Note: the PDK is modified. The flow below ran on IHP SG13G2 with a modified .lib file, in which the cells' delays, pin capacitances and power were randomly rescaled. The results are therefore not those of the original IHP SG13G2. The other PDK files (.lef, .gds, wire RC) are unchanged.

$ cat src/rtl/uart_pkg.sv
// Shared receiver state codes, parity mode constants and frame-length helper
// for the configurable UART receiver.
package uart_pkg;

  localparam logic [2:0] StIdle      = 3'd0;
  localparam logic [2:0] StStart     = 3'd1;
  localparam logic [2:0] StData      = 3'd2;
  localparam logic [2:0] StParity    = 3'd3;
  localparam logic [2:0] StStop      = 3'd4;
  localparam logic [2:0] StBreakWait = 3'd5;

  localparam int unsigned PAR_NONE = 0;
  localparam int unsigned PAR_ODD  = 1;
  localparam int unsigned PAR_EVEN = 2;

  // Start + data + optional parity + stop bits.
  function automatic int unsigned frame_bits(input int unsigned data_bits,
                                             input int unsigned parity,
                                             input int unsigned stop_bits);
    return 1 + data_bits + ((parity != PAR_NONE) ? 1 : 0) + stop_bits;
  endfunction

endpackage

$ cat src/rtl/uart_rx_cfg_if.sv
// Receive-word delivery bundle: data word, one-cycle valid/error pulses and
// error cause flags.
interface uart_rx_cfg_if #(
  parameter int unsigned P_DATA_BITS = 8
);
  logic [P_DATA_BITS-1:0] Do;
  logic                   valid;
  logic                   error;
  logic                   parity_err;
  logic                   frame_err;
  logic                   break_det;

  modport master (output Do, valid, error, parity_err, frame_err, break_det);
  modport slave  (input  Do, valid, error, parity_err, frame_err, break_det);
endinterface

$ cat src/rtl/uart_rx_sampler.sv
// Line synchroniser, start-edge detector and mid-bit 3-sample majority voter
// with a restartable oversample counter.
module uart_rx_sampler #(
  parameter int unsigned P_OVERSAMPLE  = 16,
  parameter int unsigned P_SYNC_STAGES = 2
) (
  input  logic clk,
  input  logic reset,
  input  logic serial_in,
  input  logic restart,
  output logic synced,
  output logic start_edge,
  output logic bit_value,
  output logic bit_strobe
);

  localparam int unsigned CW = $clog2(P_OVERSAMPLE);
  localparam logic [CW-1:0] CntMax = CW'(P_OVERSAMPLE - 1);
  localparam logic [CW-1:0] Smp0   = CW'(P_OVERSAMPLE / 2 - 1);
  localparam logic [CW-1:0] Smp1   = CW'(P_OVERSAMPLE / 2);
  localparam logic [CW-1:0] Smp2   = CW'(P_OVERSAMPLE / 2 + 1);

  logic [P_SYNC_STAGES-1:0] sync_q;
  logic                     prev_q;
  logic [CW-1:0]            cnt_q;
  logic [1:0]               smp_q;

  always_ff @(posedge clk) begin
    if (reset) begin
      sync_q <= '1;
      prev_q <= 1'b1;
      cnt_q  <= '0;
      smp_q  <= '0;
    end else begin
      sync_q <= {sync_q[P_SYNC_STAGES-2:0], serial_in};
      prev_q <= synced;
      if (restart || cnt_q == CntMax) cnt_q <= '0;
      else                            cnt_q <= cnt_q + 1'b1;
      if (cnt_q == Smp0) smp_q[0] <= synced;
      if (cnt_q == Smp1) smp_q[1] <= synced;
    end
  end

  assign synced     = sync_q[P_SYNC_STAGES-1];
  assign start_edge = ~synced & prev_q;
  // Third sample is the live synced value, so the vote resolves in this cycle.
  assign bit_value  = (smp_q[0] & smp_q[1]) | (smp_q[0] & synced) | (smp_q[1] & synced);
  assign bit_strobe = (cnt_q == Smp2);

endmodule

$ cat src/rtl/uart_rx_cfg.sv
// Configurable UART receiver: data width, parity, stop bits and break detection,
// clocked directly by the oversampling baud clock.
module uart_rx_cfg
  import uart_pkg::*;
#(
  parameter int unsigned P_DATA_BITS   = 8,
  parameter int unsigned P_PARITY      = 0,
  parameter int unsigned P_STOP_BITS   = 1,
  parameter int unsigned P_OVERSAMPLE  = 16,
  parameter int unsigned P_SYNC_STAGES = 2
) (
  input  logic          x16_BAUD,
  input  logic          reset,
  input  logic          serial_in,
  uart_rx_cfg_if.master rx
);

  localparam logic [3:0] DataLast = 4'(P_DATA_BITS - 1);
  localparam logic [3:0] StopLast = 4'(P_STOP_BITS - 1);

  logic synced, start_edge, bit_value, bit_strobe, restart;

  uart_rx_sampler #(
    .P_OVERSAMPLE (P_OVERSAMPLE),
    .P_SYNC_STAGES(P_SYNC_STAGES)
  ) u_sampler (
    .clk       (x16_BAUD),
    .reset     (reset),
    .serial_in (serial_in),
    .restart   (restart),
    .synced    (synced),
    .start_edge(start_edge),
    .bit_value (bit_value),
    .bit_strobe(bit_strobe)
  );

  logic [2:0]             state_q, state_d;
  logic [3:0]             cnt_q, cnt_d;
  logic [P_DATA_BITS-1:0] shift_q, shift_d;
  logic                   par_q, par_d;
  logic                   zero_q, zero_d;
  logic                   stop_ok_q, stop_ok_d;
  logic                   done, perr, ferr;

  always_comb begin
    state_d   = state_q;
    cnt_d     = cnt_q;
    shift_d   = shift_q;
    par_d     = par_q;
    zero_d    = zero_q;
    stop_ok_d = stop_ok_q;
    restart   = 1'b0;
    done      = 1'b0;
    case (state_q)
      StIdle: begin
        if (start_edge) begin
          state_d = StStart;
          restart = 1'b1;
        end
      end
      StStart: begin
        if (bit_strobe) begin
          if (bit_value) begin
            state_d = StIdle;
          end else begin
            state_d   = StData;
            cnt_d     = '0;
            zero_d    = 1'b1;
            stop_ok_d = 1'b1;
          end
        end
      end
      StData: begin
        if (bit_strobe) begin
          shift_d = {bit_value, shift_q[P_DATA_BITS-1:1]};
          zero_d  = zero_q & ~bit_value;
          if (cnt_q == DataLast) begin
            cnt_d   = '0;
            state_d = (P_PARITY != PAR_NONE) ? StParity : StStop;
          end else begin
            cnt_d = cnt_q + 4'd1;
          end
        end
      end
      StParity: begin
        if (bit_strobe) begin
          par_d   = bit_value;
          zero_d  = zero_q & ~bit_value;
          state_d = StStop;
        end
      end
      StStop: begin
        if (bit_strobe) begin
          stop_ok_d = stop_ok_q & bit_value;
          zero_d    = zero_q & ~bit_value;
          if (cnt_q == StopLast) begin
            // Return to idle at the last stop vote so a new start half a bit later is caught.
            done    = 1'b1;
            cnt_d   = '0;
            state_d = zero_d ? StBreakWait : StIdle;
          end else begin
            cnt_d = cnt_q + 4'd1;
          end
        end
      end
      StBreakWait: begin
        if (synced) state_d = StIdle;
      end
      default: state_d = StIdle;
    endcase
  end

  assign perr = (P_PARITY != PAR_NONE) && ((^shift_q ^ par_q) != (P_PARITY == PAR_ODD));
  assign ferr = ~stop_ok_d;

  always_ff @(posedge x16_BAUD) begin
    if (reset) begin
      state_q       <= StIdle;
      cnt_q         <= '0;
      shift_q       <= '0;
      par_q         <= 1'b0;
      zero_q        <= 1'b0;
      stop_ok_q     <= 1'b0;
      rx.Do         <= '0;
      rx.valid      <= 1'b0;
      rx.error      <= 1'b0;
      rx.parity_err <= 1'b0;
      rx.frame_err  <= 1'b0;
      rx.break_det  <= 1'b0;
    end else begin
      state_q       <= state_d;
      cnt_q         <= cnt_d;
      shift_q       <= shift_d;
      par_q         <= par_d;
      zero_q        <= zero_d;
      stop_ok_q     <= stop_ok_d;
      rx.valid      <= done & ~(perr | ferr);
      rx.error      <= done & (perr | ferr);
      rx.parity_err <= done & perr;
      rx.frame_err  <= done & ferr;
      rx.break_det  <= done & zero_d;
      if (done) rx.Do <= shift_q;
    end
  end

endmodule

$ cat src/flat_wrapper.sv
// flat-port wrapper written by rule: the top's interface ports become plain ports
module uart_rx_cfg_flat import uart_pkg::*;
#(
  parameter int unsigned P_DATA_BITS   = 8,
  parameter int unsigned P_PARITY      = 0,
  parameter int unsigned P_STOP_BITS   = 1,
  parameter int unsigned P_OVERSAMPLE  = 16,
  parameter int unsigned P_SYNC_STAGES = 2
)
  (x16_BAUD, reset, serial_in, rx_Do, rx_valid, rx_error, rx_parity_err, rx_frame_err, rx_break_det);
  uart_rx_cfg_if #(.P_DATA_BITS(P_DATA_BITS)) rx_i ();
  input  logic x16_BAUD;
  input  logic reset;
  input  logic serial_in;
  output wire logic [$bits(rx_i.Do)-1:0] rx_Do;
  output wire logic [$bits(rx_i.valid)-1:0] rx_valid;
  output wire logic [$bits(rx_i.error)-1:0] rx_error;
  output wire logic [$bits(rx_i.parity_err)-1:0] rx_parity_err;
  output wire logic [$bits(rx_i.frame_err)-1:0] rx_frame_err;
  output wire logic [$bits(rx_i.break_det)-1:0] rx_break_det;
  assign rx_Do = rx_i.Do;
  assign rx_valid = rx_i.valid;
  assign rx_error = rx_i.error;
  assign rx_parity_err = rx_i.parity_err;
  assign rx_frame_err = rx_i.frame_err;
  assign rx_break_det = rx_i.break_det;
  uart_rx_cfg #(.P_DATA_BITS(P_DATA_BITS), .P_PARITY(P_PARITY), .P_STOP_BITS(P_STOP_BITS), .P_OVERSAMPLE(P_OVERSAMPLE), .P_SYNC_STAGES(P_SYNC_STAGES)) u_core (.x16_BAUD(x16_BAUD), .reset(reset), .serial_in(serial_in), .rx(rx_i));
endmodule
$ cat config.mk
export PLATFORM = ihp-sg13g2
export DESIGN_NAME = uart_rx_cfg_flat
export DESIGN_NICKNAME = d
export VERILOG_FILES = /design/src/rtl/uart_pkg.sv /design/src/rtl/uart_rx_cfg_if.sv /design/src/rtl/uart_rx_sampler.sv /design/src/rtl/uart_rx_cfg.sv /design/src/flat_wrapper.sv
export SDC_FILE = /design/constraint.sdc
export NUM_CORES = 1
export LEC_CHECK = 0
export BUFFER_PORTS_ARGS = -buffer_cell sg13g2_buf_2
export CAP_MARGIN = 30
export CORE_MARGIN = 25
export CORE_UTILIZATION = 35
export DETAILED_ROUTE_END_ITERATION = 8
export HOLD_SLACK_MARGIN = 0.05
export LIB_FILES = /design/modified/sg13g2_stdcell_typ_1p20V_25C.lib
export SYNTH_ARGS = -nofsm -noshare
export SYNTH_HDL_FRONTEND = slang
export SYNTH_SLANG_ARGS = --single-unit
$ cat constraint.sdc
create_clock -name x16_BAUD -period 1.7 [get_ports x16_BAUD]
set_input_delay 0.34 -clock x16_BAUD [delete_from_list [all_inputs] [get_ports x16_BAUD]]
set_output_delay 0.34 -clock x16_BAUD [all_outputs]
set_load 0.01 [all_outputs]
$ cat ihp-sg13g2_excerpts/config.mk
# Some lines of ihp-sg13g2/config.mk
# The design's config.mk overrides what is set with ?=.
export DONT_USE_CELLS += \
sg13g2_lgcp_1 \
sg13g2_sighold \
sg13g2_slgcp_1 \
sg13g2_dfrbp_2
export IO_PLACER_V ?= Metal2
export IO_PLACER_H ?= Metal3
export MIN_ROUTING_LAYER    ?= Metal2
export MAX_ROUTING_LAYER    ?= Metal5
$ cat ihp-sg13g2_excerpts/tech.lef
# Some lines of ihp-sg13g2/lef/sg13g2_tech.lef
LAYER Metal1
  TYPE ROUTING ;
  DIRECTION HORIZONTAL ;
  PITCH 0.42 ;
  WIDTH 0.16 ;
END Metal1
LAYER Metal2
  TYPE ROUTING ;
  DIRECTION VERTICAL ;
  PITCH 0.48 ;
  WIDTH 0.20 ;
END Metal2
LAYER Metal3
  TYPE ROUTING ;
  DIRECTION HORIZONTAL ;
  PITCH 0.42 ;
  WIDTH 0.20 ;
END Metal3
LAYER Metal4
  TYPE ROUTING ;
  DIRECTION VERTICAL ;
  PITCH 0.48 ;
  WIDTH 0.20 ;
END Metal4
LAYER Metal5
  TYPE ROUTING ;
  DIRECTION HORIZONTAL ;
  PITCH 0.42 ;
  WIDTH 0.20 ;
END Metal5
# Some lines of ihp-sg13g2/lef/sg13g2_stdcell.lef
SITE CoreSite
  CLASS CORE ;
  SIZE 0.48 BY 3.78 ;
END CoreSite
$ cat ihp-sg13g2_excerpts/setRC.tcl
# Some lines of ihp-sg13g2/setRC.tcl
# kohm/um and pF/um, for estimates until the routed wires are extracted.
set_layer_rc -layer Metal2 -resistance 2.53519E-03 -capacitance 1.69121E-04
set_layer_rc -layer Metal3 -resistance 1.54329E-03 -capacitance 1.82832E-04
set_layer_rc -layer Metal4 -resistance 6.31424E-04 -capacitance 1.66454E-04
set_layer_rc -layer Metal5 -resistance 6.84051E-04 -capacitance 8.57431E-05
set_wire_rc -signal -resistance 2.07259E-03 -capacitance 1.73072E-04
set_wire_rc -clock -resistance 2.48603E-03 -capacitance 1.44812E-04
$ cat ihp-sg13g2_excerpts/modified/cells.lib
/* Modified .lib (not the original IHP SG13G2 values) */
/* Excerpt of the modified library that the flow read. It holds, for a selection of cell families,
   the type with the most total area after synthesis. Some cells of the worst setup path after
   synthesis are included. Some of that path's arcs have their delay table, with only the index
   points near the path's slews and loads. Further tables are examples, with their first few index
   points only. Other cells, attributes and tables are omitted. */
/* /design/modified/sg13g2_stdcell_typ_1p20V_25C.lib (modified) */
library (sg13g2_stdcell_typ_1p20V_25C) {
  delay_model : table_lookup;
  capacitive_load_unit (1,pf);
  leakage_power_unit : "1pW";
  time_unit : "1ns";
  voltage_unit : "1V";
  nom_voltage : 1.2;
  power_lut_template (POWER_7x7ds1) {
    variable_1 : input_transition_time;
    variable_2 : total_output_net_capacitance;
  }
  lu_table_template (TIMING_DELAY_7x7ds1) {
    variable_1 : input_net_transition;
    variable_2 : total_output_net_capacitance;
  }
  power_lut_template (passive_POWER_7x1ds1) {
    variable_1 : input_transition_time;
  }
  cell (sg13g2_a21oi_1) {
    area : 9.072;
    cell_leakage_power : 114.477;
    pin (Y) {
      direction : "output";
      function : "!((A1*A2)+B1)";
      internal_power () {
        related_pin : "B1";
        rise_power (POWER_7x7ds1) {
          index_1 ("0.0186, 0.0966");
          index_2 ("0.001, 0.0234");
          values ( \
            "0.0015213, 0.00182483", \
            "0.00148097, 0.00165601" \
          );
        }
      }
    }
    pin (A1) {
      direction : "input";
      capacitance : 0.00286322;
      rise_capacitance : 0.00283662;
      fall_capacitance : 0.00288982;
    }
    pin (A2) {
      direction : "input";
      capacitance : 0.00289702;
      rise_capacitance : 0.00294103;
      fall_capacitance : 0.002853;
    }
    pin (B1) {
      direction : "input";
      capacitance : 0.00273438;
      rise_capacitance : 0.00280136;
      fall_capacitance : 0.0026674;
    }
  }
  cell (sg13g2_a21oi_2) {
    area : 14.5152;
    pin (Y) {
      direction : "output";
      function : "!((A1*A2)+B1)";
      timing () {
        related_pin : "A1";
        timing_sense : negative_unate;
        timing_type : combinational;
        cell_rise (TIMING_DELAY_7x7ds1) {
          index_1 ("0.0186, 0.0966, 0.174");
          index_2 ("0.001, 0.0468");
          values ( \
            "0.0559229, 0.233861", \
            "0.0881602, 0.27627", \
            "0.105114, 0.311808" \
          );
        }
      }
    }
    pin (A1) {
      direction : "input";
      capacitance : 0.00552239;
      rise_capacitance : 0.0054702;
      fall_capacitance : 0.00557456;
    }
    pin (A2) {
      direction : "input";
      capacitance : 0.00577627;
      rise_capacitance : 0.00586279;
      fall_capacitance : 0.00568974;
    }
    pin (B1) {
      direction : "input";
      capacitance : 0.0053581;
      rise_capacitance : 0.00549257;
      fall_capacitance : 0.00522363;
    }
  }
  cell (sg13g2_and2_1) {
    area : 9.072;
    cell_leakage_power : 90.8226;
    pin (X) {
      direction : "output";
      function : "(A*B)";
      timing () {
        related_pin : "A";
        timing_sense : positive_unate;
        timing_type : combinational;
        cell_rise (TIMING_DELAY_7x7ds1) {
          index_1 ("0.0186, 0.0966");
          index_2 ("0.001, 0.0234");
          values ( \
            "0.0901646, 0.183712", \
            "0.133943, 0.228813" \
          );
        }
      }
    }
    pin (A) {
      direction : "input";
      capacitance : 0.00249171;
      rise_capacitance : 0.00249348;
      fall_capacitance : 0.00248993;
    }
    pin (B) {
      direction : "input";
      capacitance : 0.0024854;
      rise_capacitance : 0.00253771;
      fall_capacitance : 0.00243309;
    }
  }
  cell (sg13g2_buf_1) {
    area : 7.2576;
    cell_leakage_power : 110.317;
    pin (X) {
      direction : "output";
      function : "A";
    }
    pin (A) {
      direction : "input";
      capacitance : 0.00149384;
      rise_capacitance : 0.0015132;
      fall_capacitance : 0.00147447;
    }
  }
  cell (sg13g2_buf_8) {
    area : 23.5872;
    pin (X) {
      direction : "output";
      function : "A";
      timing () {
        related_pin : "A";
        timing_sense : positive_unate;
        timing_type : combinational;
        cell_rise (TIMING_DELAY_7x7ds1) {
          index_1 ("0.0186, 0.0966, 0.174");
          index_2 ("0.001, 0.1872");
          values ( \
            "0.0893926, 0.205938", \
            "0.149886, 0.268312", \
            "0.189242, 0.31081" \
          );
        }
        cell_fall (TIMING_DELAY_7x7ds1) {
          index_1 ("0.0186, 0.0966, 0.174");
          index_2 ("0.001, 0.1872");
          values ( \
            "0.100865, 0.205734", \
            "0.160317, 0.267122", \
            "0.199899, 0.310166" \
          );
        }
      }
    }
    pin (A) {
      direction : "input";
      capacitance : 0.00565341;
      rise_capacitance : 0.00574784;
      fall_capacitance : 0.005559;
    }
  }
  cell (sg13g2_dfrbpq_1) {
    area : 48.9888;
    cell_leakage_power : 393.097;
    pin (Q) {
      direction : "output";
      function : "IQ";
      timing () {
        related_pin : "CLK";
        timing_sense : non_unate;
        timing_type : rising_edge;
        cell_rise (TIMING_DELAY_7x7ds1) {
          index_1 ("0.0186, 0.0966");
          index_2 ("0.001, 0.0234");
          values ( \
            "0.281362, 0.398801", \
            "0.348989, 0.467464" \
          );
        }
      }
    }
    pin (CLK) {
      direction : "input";
      capacitance : 0.00185569;
      rise_capacitance : 0.00198946;
      fall_capacitance : 0.00169961;
      internal_power () {
        rise_power (passive_POWER_7x1ds1) {
          index_1 ("0.0186, 0.0966");
          values ( \
            "0.0113782, 0.0109803" \
          );
        }
      }
    }
    pin (D) {
      direction : "input";
      capacitance : 0.000951145;
      rise_capacitance : 0.000944385;
      fall_capacitance : 0.000957912;
    }
    pin (RESET_B) {
      direction : "input";
      capacitance : 0.00340806;
      rise_capacitance : 0.00341472;
      fall_capacitance : 0.00340251;
    }
    ff (IQ,IQN) {
      clear : "RESET_B'";
      clocked_on : "CLK";
      next_state : "D";
    }
  }
  cell (sg13g2_inv_1) {
    area : 5.4432;
    cell_leakage_power : 50.4026;
    pin (Y) {
      direction : "output";
      function : "!(A)";
      timing () {
        related_pin : "A";
        timing_sense : negative_unate;
        timing_type : combinational;
        cell_rise (TIMING_DELAY_7x7ds1) {
          index_1 ("0.0186, 0.0966");
          index_2 ("0.001, 0.0234, 0.039");
          values ( \
            "0.0271454, 0.112064, 0.169141", \
            "0.0525801, 0.16814, 0.227491" \
          );
        }
      }
    }
    pin (A) {
      direction : "input";
      capacitance : 0.00217926;
      rise_capacitance : 0.00221859;
      fall_capacitance : 0.00213994;
    }
  }
  cell (sg13g2_nand2_1) {
    area : 7.2576;
    cell_leakage_power : 92.62;
    pin (Y) {
      direction : "output";
      function : "!(A*B)";
      timing () {
        related_pin : "B";
        timing_sense : negative_unate;
        timing_type : combinational;
        cell_fall (TIMING_DELAY_7x7ds1) {
          index_1 ("0.3294, 0.6408, 1.263");
          index_2 ("0.001, 0.0234");
          values ( \
            "0.0923331, 0.247586", \
            "0.116725, 0.327295", \
            "0.151386, 0.445147" \
          );
        }
      }
      internal_power () {
        related_pin : "B";
        rise_power (POWER_7x7ds1) {
          index_1 ("0.0186, 0.0966, 0.174");
          index_2 ("0.001, 0.0234, 0.039");
          values ( \
            "0.00132352, 0.00142363, 0.00140688", \
            "0.00122002, 0.00133127, 0.00133479", \
            "0.00129895, 0.00128942, 0.0013146" \
          );
        }
      }
    }
    pin (A) {
      direction : "input";
      capacitance : 0.00253962;
      rise_capacitance : 0.00257632;
      fall_capacitance : 0.00250291;
    }
    pin (B) {
      direction : "input";
      capacitance : 0.00262075;
      rise_capacitance : 0.00272451;
      fall_capacitance : 0.00251698;
    }
  }
  cell (sg13g2_nor2_1) {
    area : 7.2576;
    cell_leakage_power : 86.2404;
    pin (Y) {
      direction : "output";
      function : "!(A+B)";
    }
    pin (A) {
      direction : "input";
      capacitance : 0.00279743;
      rise_capacitance : 0.00277121;
      fall_capacitance : 0.00282365;
    }
    pin (B) {
      direction : "input";
      capacitance : 0.00268554;
      rise_capacitance : 0.00275335;
      fall_capacitance : 0.00261771;
    }
  }
  cell (sg13g2_nor2b_2) {
    area : 12.7008;
    pin (Y) {
      direction : "output";
      function : "!(A+!B_N)";
      timing () {
        related_pin : "B_N";
        timing_sense : positive_unate;
        timing_type : combinational;
        cell_rise (TIMING_DELAY_7x7ds1) {
          index_1 ("0.0186, 0.0966");
          index_2 ("0.001, 0.0468");
          values ( \
            "0.128048, 0.348791", \
            "0.190032, 0.410967" \
          );
        }
      }
    }
    pin (A) {
      direction : "input";
      capacitance : 0.00521792;
      rise_capacitance : 0.00536174;
      fall_capacitance : 0.0050741;
    }
    pin (B_N) {
      direction : "input";
      capacitance : 0.00246603;
      rise_capacitance : 0.00250702;
      fall_capacitance : 0.00242505;
    }
  }
  cell (sg13g2_nor4_2) {
    area : 21.7728;
    pin (Y) {
      direction : "output";
      function : "!(A+B+C+D)";
      timing () {
        related_pin : "C";
        timing_sense : negative_unate;
        timing_type : combinational;
        cell_rise (TIMING_DELAY_7x7ds1) {
          index_1 ("0.0186, 0.0966");
          index_2 ("0.001, 0.0468");
          values ( \
            "0.149128, 0.597405", \
            "0.187719, 0.639985" \
          );
        }
      }
    }
    pin (A) {
      direction : "input";
      capacitance : 0.00529817;
      rise_capacitance : 0.00523696;
      fall_capacitance : 0.00535937;
    }
    pin (B) {
      direction : "input";
      capacitance : 0.00525979;
      rise_capacitance : 0.00524383;
      fall_capacitance : 0.00527574;
    }
    pin (C) {
      direction : "input";
      capacitance : 0.0052183;
      rise_capacitance : 0.00524414;
      fall_capacitance : 0.00519245;
    }
    pin (D) {
      direction : "input";
      capacitance : 0.00509125;
      rise_capacitance : 0.00526119;
      fall_capacitance : 0.00492132;
    }
  }
  cell (sg13g2_o21ai_1) {
    area : 9.072;
    cell_leakage_power : 74.7176;
    pin (Y) {
      direction : "output";
      function : "!((A1+A2)*B1)";
      timing () {
        related_pin : "A1";
        timing_sense : negative_unate;
        timing_type : combinational;
        cell_rise (TIMING_DELAY_7x7ds1) {
          index_1 ("0.0186, 0.0966");
          index_2 ("0.001, 0.0234, 0.039");
          values ( \
            "0.0802098, 0.268352, 0.397181", \
            "0.114418, 0.307238, 0.436406" \
          );
        }
      }
    }
    pin (A1) {
      direction : "input";
      capacitance : 0.00286582;
      rise_capacitance : 0.00294455;
      fall_capacitance : 0.00278708;
    }
    pin (A2) {
      direction : "input";
      capacitance : 0.00283951;
      rise_capacitance : 0.00299841;
      fall_capacitance : 0.00268061;
    }
    pin (B1) {
      direction : "input";
      capacitance : 0.00272819;
      rise_capacitance : 0.00280468;
      fall_capacitance : 0.00265169;
    }
  }
  cell (sg13g2_or2_1) {
    area : 9.072;
    cell_leakage_power : 106.852;
    pin (X) {
      direction : "output";
      function : "(A+B)";
      timing () {
        related_pin : "A";
        timing_sense : positive_unate;
        timing_type : combinational;
        cell_rise (TIMING_DELAY_7x7ds1) {
          index_1 ("0.0186, 0.0966, 0.174");
          index_2 ("0.001, 0.0234");
          values ( \
            "0.0946961, 0.205533", \
            "0.157131, 0.268847", \
            "0.197395, 0.310572" \
          );
        }
      }
    }
    pin (A) {
      direction : "input";
      capacitance : 0.0021725;
      rise_capacitance : 0.00216418;
      fall_capacitance : 0.00218081;
    }
    pin (B) {
      direction : "input";
      capacitance : 0.00202147;
      rise_capacitance : 0.00206708;
      fall_capacitance : 0.00197584;
    }
  }
  cell (sg13g2_tiehi) {
    area : 7.2576;
    cell_leakage_power : 59.2274;
    pin (L_HI) {
      direction : "output";
      function : "1";
    }
  }
  cell (sg13g2_xor2_1) {
    area : 14.5152;
    cell_leakage_power : 151.55;
    pin (X) {
      direction : "output";
      function : "(A^B)";
      timing () {
        related_pin : "A";
        timing_sense : non_unate;
        timing_type : combinational;
        cell_rise (TIMING_DELAY_7x7ds1) {
          index_1 ("0.0186, 0.0966, 0.174");
          index_2 ("0.001, 0.0234");
          values ( \
            "0.0786931, 0.255494", \
            "0.117035, 0.299848", \
            "0.140499, 0.337184" \
          );
        }
      }
    }
    pin (A) {
      direction : "input";
      capacitance : 0.00488348;
      rise_capacitance : 0.0049416;
      fall_capacitance : 0.00482535;
    }
    pin (B) {
      direction : "input";
      capacitance : 0.00436527;
      rise_capacitance : 0.00443425;
      fall_capacitance : 0.00429628;
    }
  }
}
The following results are with the modified .lib, not the original.
-- The excerpt's cells in the synthesized netlist
- cells by type (cell ; count ; area of all instances (um^2)):
    dfrbpq_1 ; 37 ; 1812.6
    nand2_1 ; 39 ; 283.0
    a21oi_1 ; 21 ; 190.5
    a21oi_2 ; 8 ; 116.1
    nor2_1 ; 15 ; 108.9
    o21ai_1 ; 7 ; 63.5
    buf_1 ; 8 ; 58.1
    buf_8 ; 2 ; 47.2
    inv_1 ; 7 ; 38.1
    xor2_1 ; 2 ; 29.0
    or2_1 ; 3 ; 27.2
    nor2b_2 ; 2 ; 25.4
    nor4_2 ; 1 ; 21.8
    and2_1 ; 2 ; 18.1
    tiehi ; 1 ; 7.3
    other types (18) ; 51 ; 555.1
    all cells ; 206 ; 3401.9

-- Cell delays on the worst setup path before layout
No wires, ideal clock.
- kind: flip-flop to flip-flop
- clock arrival at the launching flip-flop: 0.0000 ns
- arc by arc (cell ; pins ; transitions ; slew at the input (ns) ; fanout ; output load (pF) ; cell delay (ns) ; arrival at the output (ns)):
    dfrbpq_1 ; CLK->Q ; rise->rise ; 0.0000 ; 1 ; 0.0058 ; 0.2901 ; 0.2901
    buf_8 ; A->X ; rise->rise ; 0.0637 ; 6 ; 0.0180 ; 0.1351 ; 0.4252
    nor2b_2 ; B_N->Y ; rise->rise ; 0.0394 ; 5 ; 0.0162 ; 0.2179 ; 0.6431
    nand2_2 ; B->Y ; rise->fall ; 0.1579 ; 2 ; 0.0084 ; 0.0885 ; 0.7316
    buf_8 ; A->X ; fall->fall ; 0.0638 ; 10 ; 0.0323 ; 0.1532 ; 0.8848
    nor4_2 ; C->Y ; fall->rise ; 0.0464 ; 8 ; 0.0218 ; 0.3671 ; 1.2518
    nand2_1 ; B->Y ; rise->fall ; 0.3981 ; 1 ; 0.0056 ; 0.1319 ; 1.3838
    a21oi_2 ; A1->Y ; fall->rise ; 0.0898 ; 1 ; 0.0009 ; 0.0851 ; 1.4689
- data arrival time: 1.4689 ns
- required time: 1.4568 ns
- setup slack: -0.0120 ns

The following results are with the modified .lib, not the original.
==> metrics.md <==
| Metric | Value |
|---|---|
| VDD IR-drop max | `3.95 mV` |
| CTS buffer count | `9` |
| Area delta synth->final | `29.4%` |
| Compound-Gate Fraction of Synth Area | `0.148` |
| DRT Pass-1 Iters | `4` |
| IO buf count | `14` |
| Finished layout cell area | `approximately 4400 um2` |
| Final Power | `0.00171 W` |
| Synth cell types | `33` |
| Syn_area_per_cell | `roughly 17 um2` |
| MaxCap Viol Count | `0` |
| Std cell rows | `25` |
| Main combinational cell family by area after synthesis | `simple AND/OR/NAND/NOR gates` |
| Overflow left after global routing | `0` |
| Hold_buf cts | `0` |
| CTS sink count | `37` |
| Crit-path max FO | `4` |
| CP Launch Type | `register` |
| Total Nets Final | `308` |
| Mux contribution to synthesized area | `0` |
| Worst Hold Class | `in -> reg` |
| Worst Clk Skew | `0.00909 ns` |
| Reg2reg setup slack | `-0.05 ns` |
| Top cell type's share of synthesized area | `0.533` |
| Tapcell Cnt | `0` |
| CTS max path bufs | `2` |
| Syn Std Cell Area | `3400 um2` |
| Worst Path Arrival | `1.88 ns` |
| Routability cong. | `0.487` |
| Critical path's largest stage delay | `0.35 ns` |
| DIE AREA | `22100 um2` |
| YS warnings | `1` |
| Flops & latches, synth | `37` |
| Dominant cell type by area after synthesis | `dfrbpq_1` |
| Initial Utilization | `0.368` |
| Final wirelength | `6170 um` |
| Simple-gate share of the synthesized area | `0.248` |
| Synth area leaders | `dfrbpq_1 (53%), nand2_1 (8.3%), a21oi_1 (5.6%), a21oi_2 (3.4%), nor2_1 (3.2%)` |
| Inserted Diodes | `0` |
| I/O pins | `16` |
| CP required | `1.83 ns` |
| Max Fclk | `0.570 GHz` |
| Unrepaired setup endpoints after global routing | `yes` |
| Final number of setup-violating endpoints | `2` |
| Slowest cell on crit path | `dfrbpq_1` |
| Total number of vias | `1682` |
| CTS tree | `done` |
| Footprint of the multi-input gates | `1500 um2` |
| PnR worst setup slack | `-0.0535 ns` |
| Reg area | `1820 um2` |
| Crit path time final | `1.75 ns` |
| Outcome | `complete, but fails checks` |
| Relative slew slack | `0.870` |
| Die height | `~150 um` |
| Most frequent cells in the layout | `buf_1 (37), tiehi (37), nand2_1 (34), dfrbpq_1 (32), buf_2 (22)` |
| Max-fanout violation count | `0` |
| XOR/XNOR Fraction of Synth Area | `0.0128` |
| Worst-margin pin slew | `approximately 0.33 ns` |
| Clk Latency, worst-skew pair | `about 0.36 ns` |
| Register area share after synthesis | `0.533` |
| Pin count of the biggest net entering global routing | `9` |
| Initial antenna violation count | `0` |
| Remaining antenna violation count | `0` |
| Leak Pwr | `between 300 and 400 nW` |
| Fillcell total | `560` |
| CP Cell Sequence | `nor2b_2 > buf_1 > a221oi_1 > a221oi_1 > buf_1 > nand2b_1 > a21oi_1` |
| CTS H-tree depth | `3` |
| Vias per std cell | `5.50` |
| Cells after synthesis | `206` |
| Crit. End Element | `register` |
| Core Region | `9250 um2` |
| DP Area | `between 3000 and 4000 um2` |
| Mean routed wirelength per cell | `20.1 um` |
| Clk root buf | `buf_4` |
| Fin crit share | `1.03` |
| Initial drt markers | `81` |
| Cell Pwr Density | `approximately 390 nW/um2` |
| Top_reg_cell synth | `dfrbpq_1` |
| Share of cells above drive strength 1 | `0.248` |
| CP delay by family, top | `compound AO/OA/AOI/OAI gates` |
| Max-slew violations | `0` |
| DRC Markers | `0` |
| Vias in the first global route | `1689` |
| Hold Vio Cnt, Final | `0` |
| Failing checks | `negative setup slack` |
| Crit Path Class | `reg -> reg` |
| Sum of buffers and inverters on the critical path | `2` |
| GRT Overall Usage | `0.0386` |
| Post-DP HPWL | `4460 um` |
| First-pass GRT wire length | `9600 um` |
| Clock-pin slew on the worst setup and hold paths | `0.06 ns` |
| Chip width | `149 um` |
[worst register-to-register path, delay by kind of cell (launching register included)]
kind | cells | stage delay [ns]
compound gates | 3 | 0.45
buf+inv | 2 | 0.41
flops | 1 | 0.35
simple gates | 2 | 0.32
[layout make-up]
| type | count | area share |
|---|---|---|
| inverter | 7 | 0.00866 |
| timing repair buffer | 66 | 0.142 |
| sequential | 37 | 0.414 |
| multi-input combinational | 146 | 0.340 |
| clock inverter | 3 | 0.00371 |
| clock buffer | 9 | 0.0297 |
| tie | 38 | 0.0627 |
[where the power goes]
| group | switching [W] | total, W | internal (W) |
|---|---|---|---|
| Sequential | 0.0000154 | 0.00125 | 0.00123 |
| Clock | 0.000164 | 0.000286 | 0.000122 |
| Combinational | 0.000105 | 0.000173 | 0.0000680 |
[state kept, by name (all words and copies together), names as in the netlist]
signal	count
u_core.u_sampler.smp_q	2
u_core.stop_ok_q	1
u_core.shift_q	8
u_core.u_sampler.cnt_q	4
u_core.u_sampler.prev_q	1
u_core.state_q	3
u_core.rx.Do	8
u_core.u_sampler.sync_q	2
u_core.cnt_q	4
u_core.rx.break_det	1
u_core.rx.valid	1
u_core.zero_q	1
u_core.rx.error	1
[worst paths after layout]
kind | endpoint | cells past startpoint | from
setup reg to reg | u_core.state_q[1] | 7 | u_core.u_sampler.cnt_q[0]
hold reg to reg | u_core.rx.Do[2] | 2 | u_core.rx.Do[2]
hold / removal | u_core.u_sampler.sync_q[0] | 2 | serial_in
setup / recovery | u_core.state_q[1] | 7 | u_core.u_sampler.cnt_q[0]
[kinds of logic (layout without fill, tap and decap cells)]
kind of cell	count (synthesis)	count (layout)
and+or+nand+nor	97	97
AOI/OAI and AO/OA	46	46
DFF	37	37
buffers and inverters	21	85
xor gates and xnor gates	3	3
other	2	38
[through the flow]
step	hold WS [ns]	cells	worst slack [ns]	util	setup TNS, ns
after detailed placement	0.479	276	-0.0326	0.422	-0.145
after global routing	0.242	306	-0.188	0.476	-1.80
final	0.264	306	-0.0535	0.476	-0.0580
after CTS	0.247	294	0.00108	0.445	0
after global placement	0.477	276	-0.0312	0.422	-0.218
after floorplan	0.456	242	0.0288	-	0
[what timing repair did]
action | CTS | global route
setup buffers | 6 | 13
resized for setup | 4 | 39
setup endpoints to repair | 12 | 31
pin swaps | 2 | 13
[routing by layer]
metal | wire, um | vias to the layer above | global-route usage
Metal5 | 4 | - | 0
Metal2 | 3140 | 744 | 0.0929
Metal3 | 2810 | 44 | 0.0640
Metal4 | 210 | 2 | 0.000839
Metal1 | - | 892 | -
[cell usage after synthesis, types with 3 or more instances]
master / count
nor4_1: 4
o21ai_1: 7
dfrbpq_1: 37
buf_1: 8
a21oi_1: 21
nand4_1: 5
inv_1: 7
a221oi_1: 5
buf_2: 3
a21oi_2: 8
nand2b_1: 6
nor3_1: 6
a21o_1: 3
nand2_1: 39
or2_1: 3
nor2_1: 15
nand3_1: 6
Power figures use the tool's default switching activity.
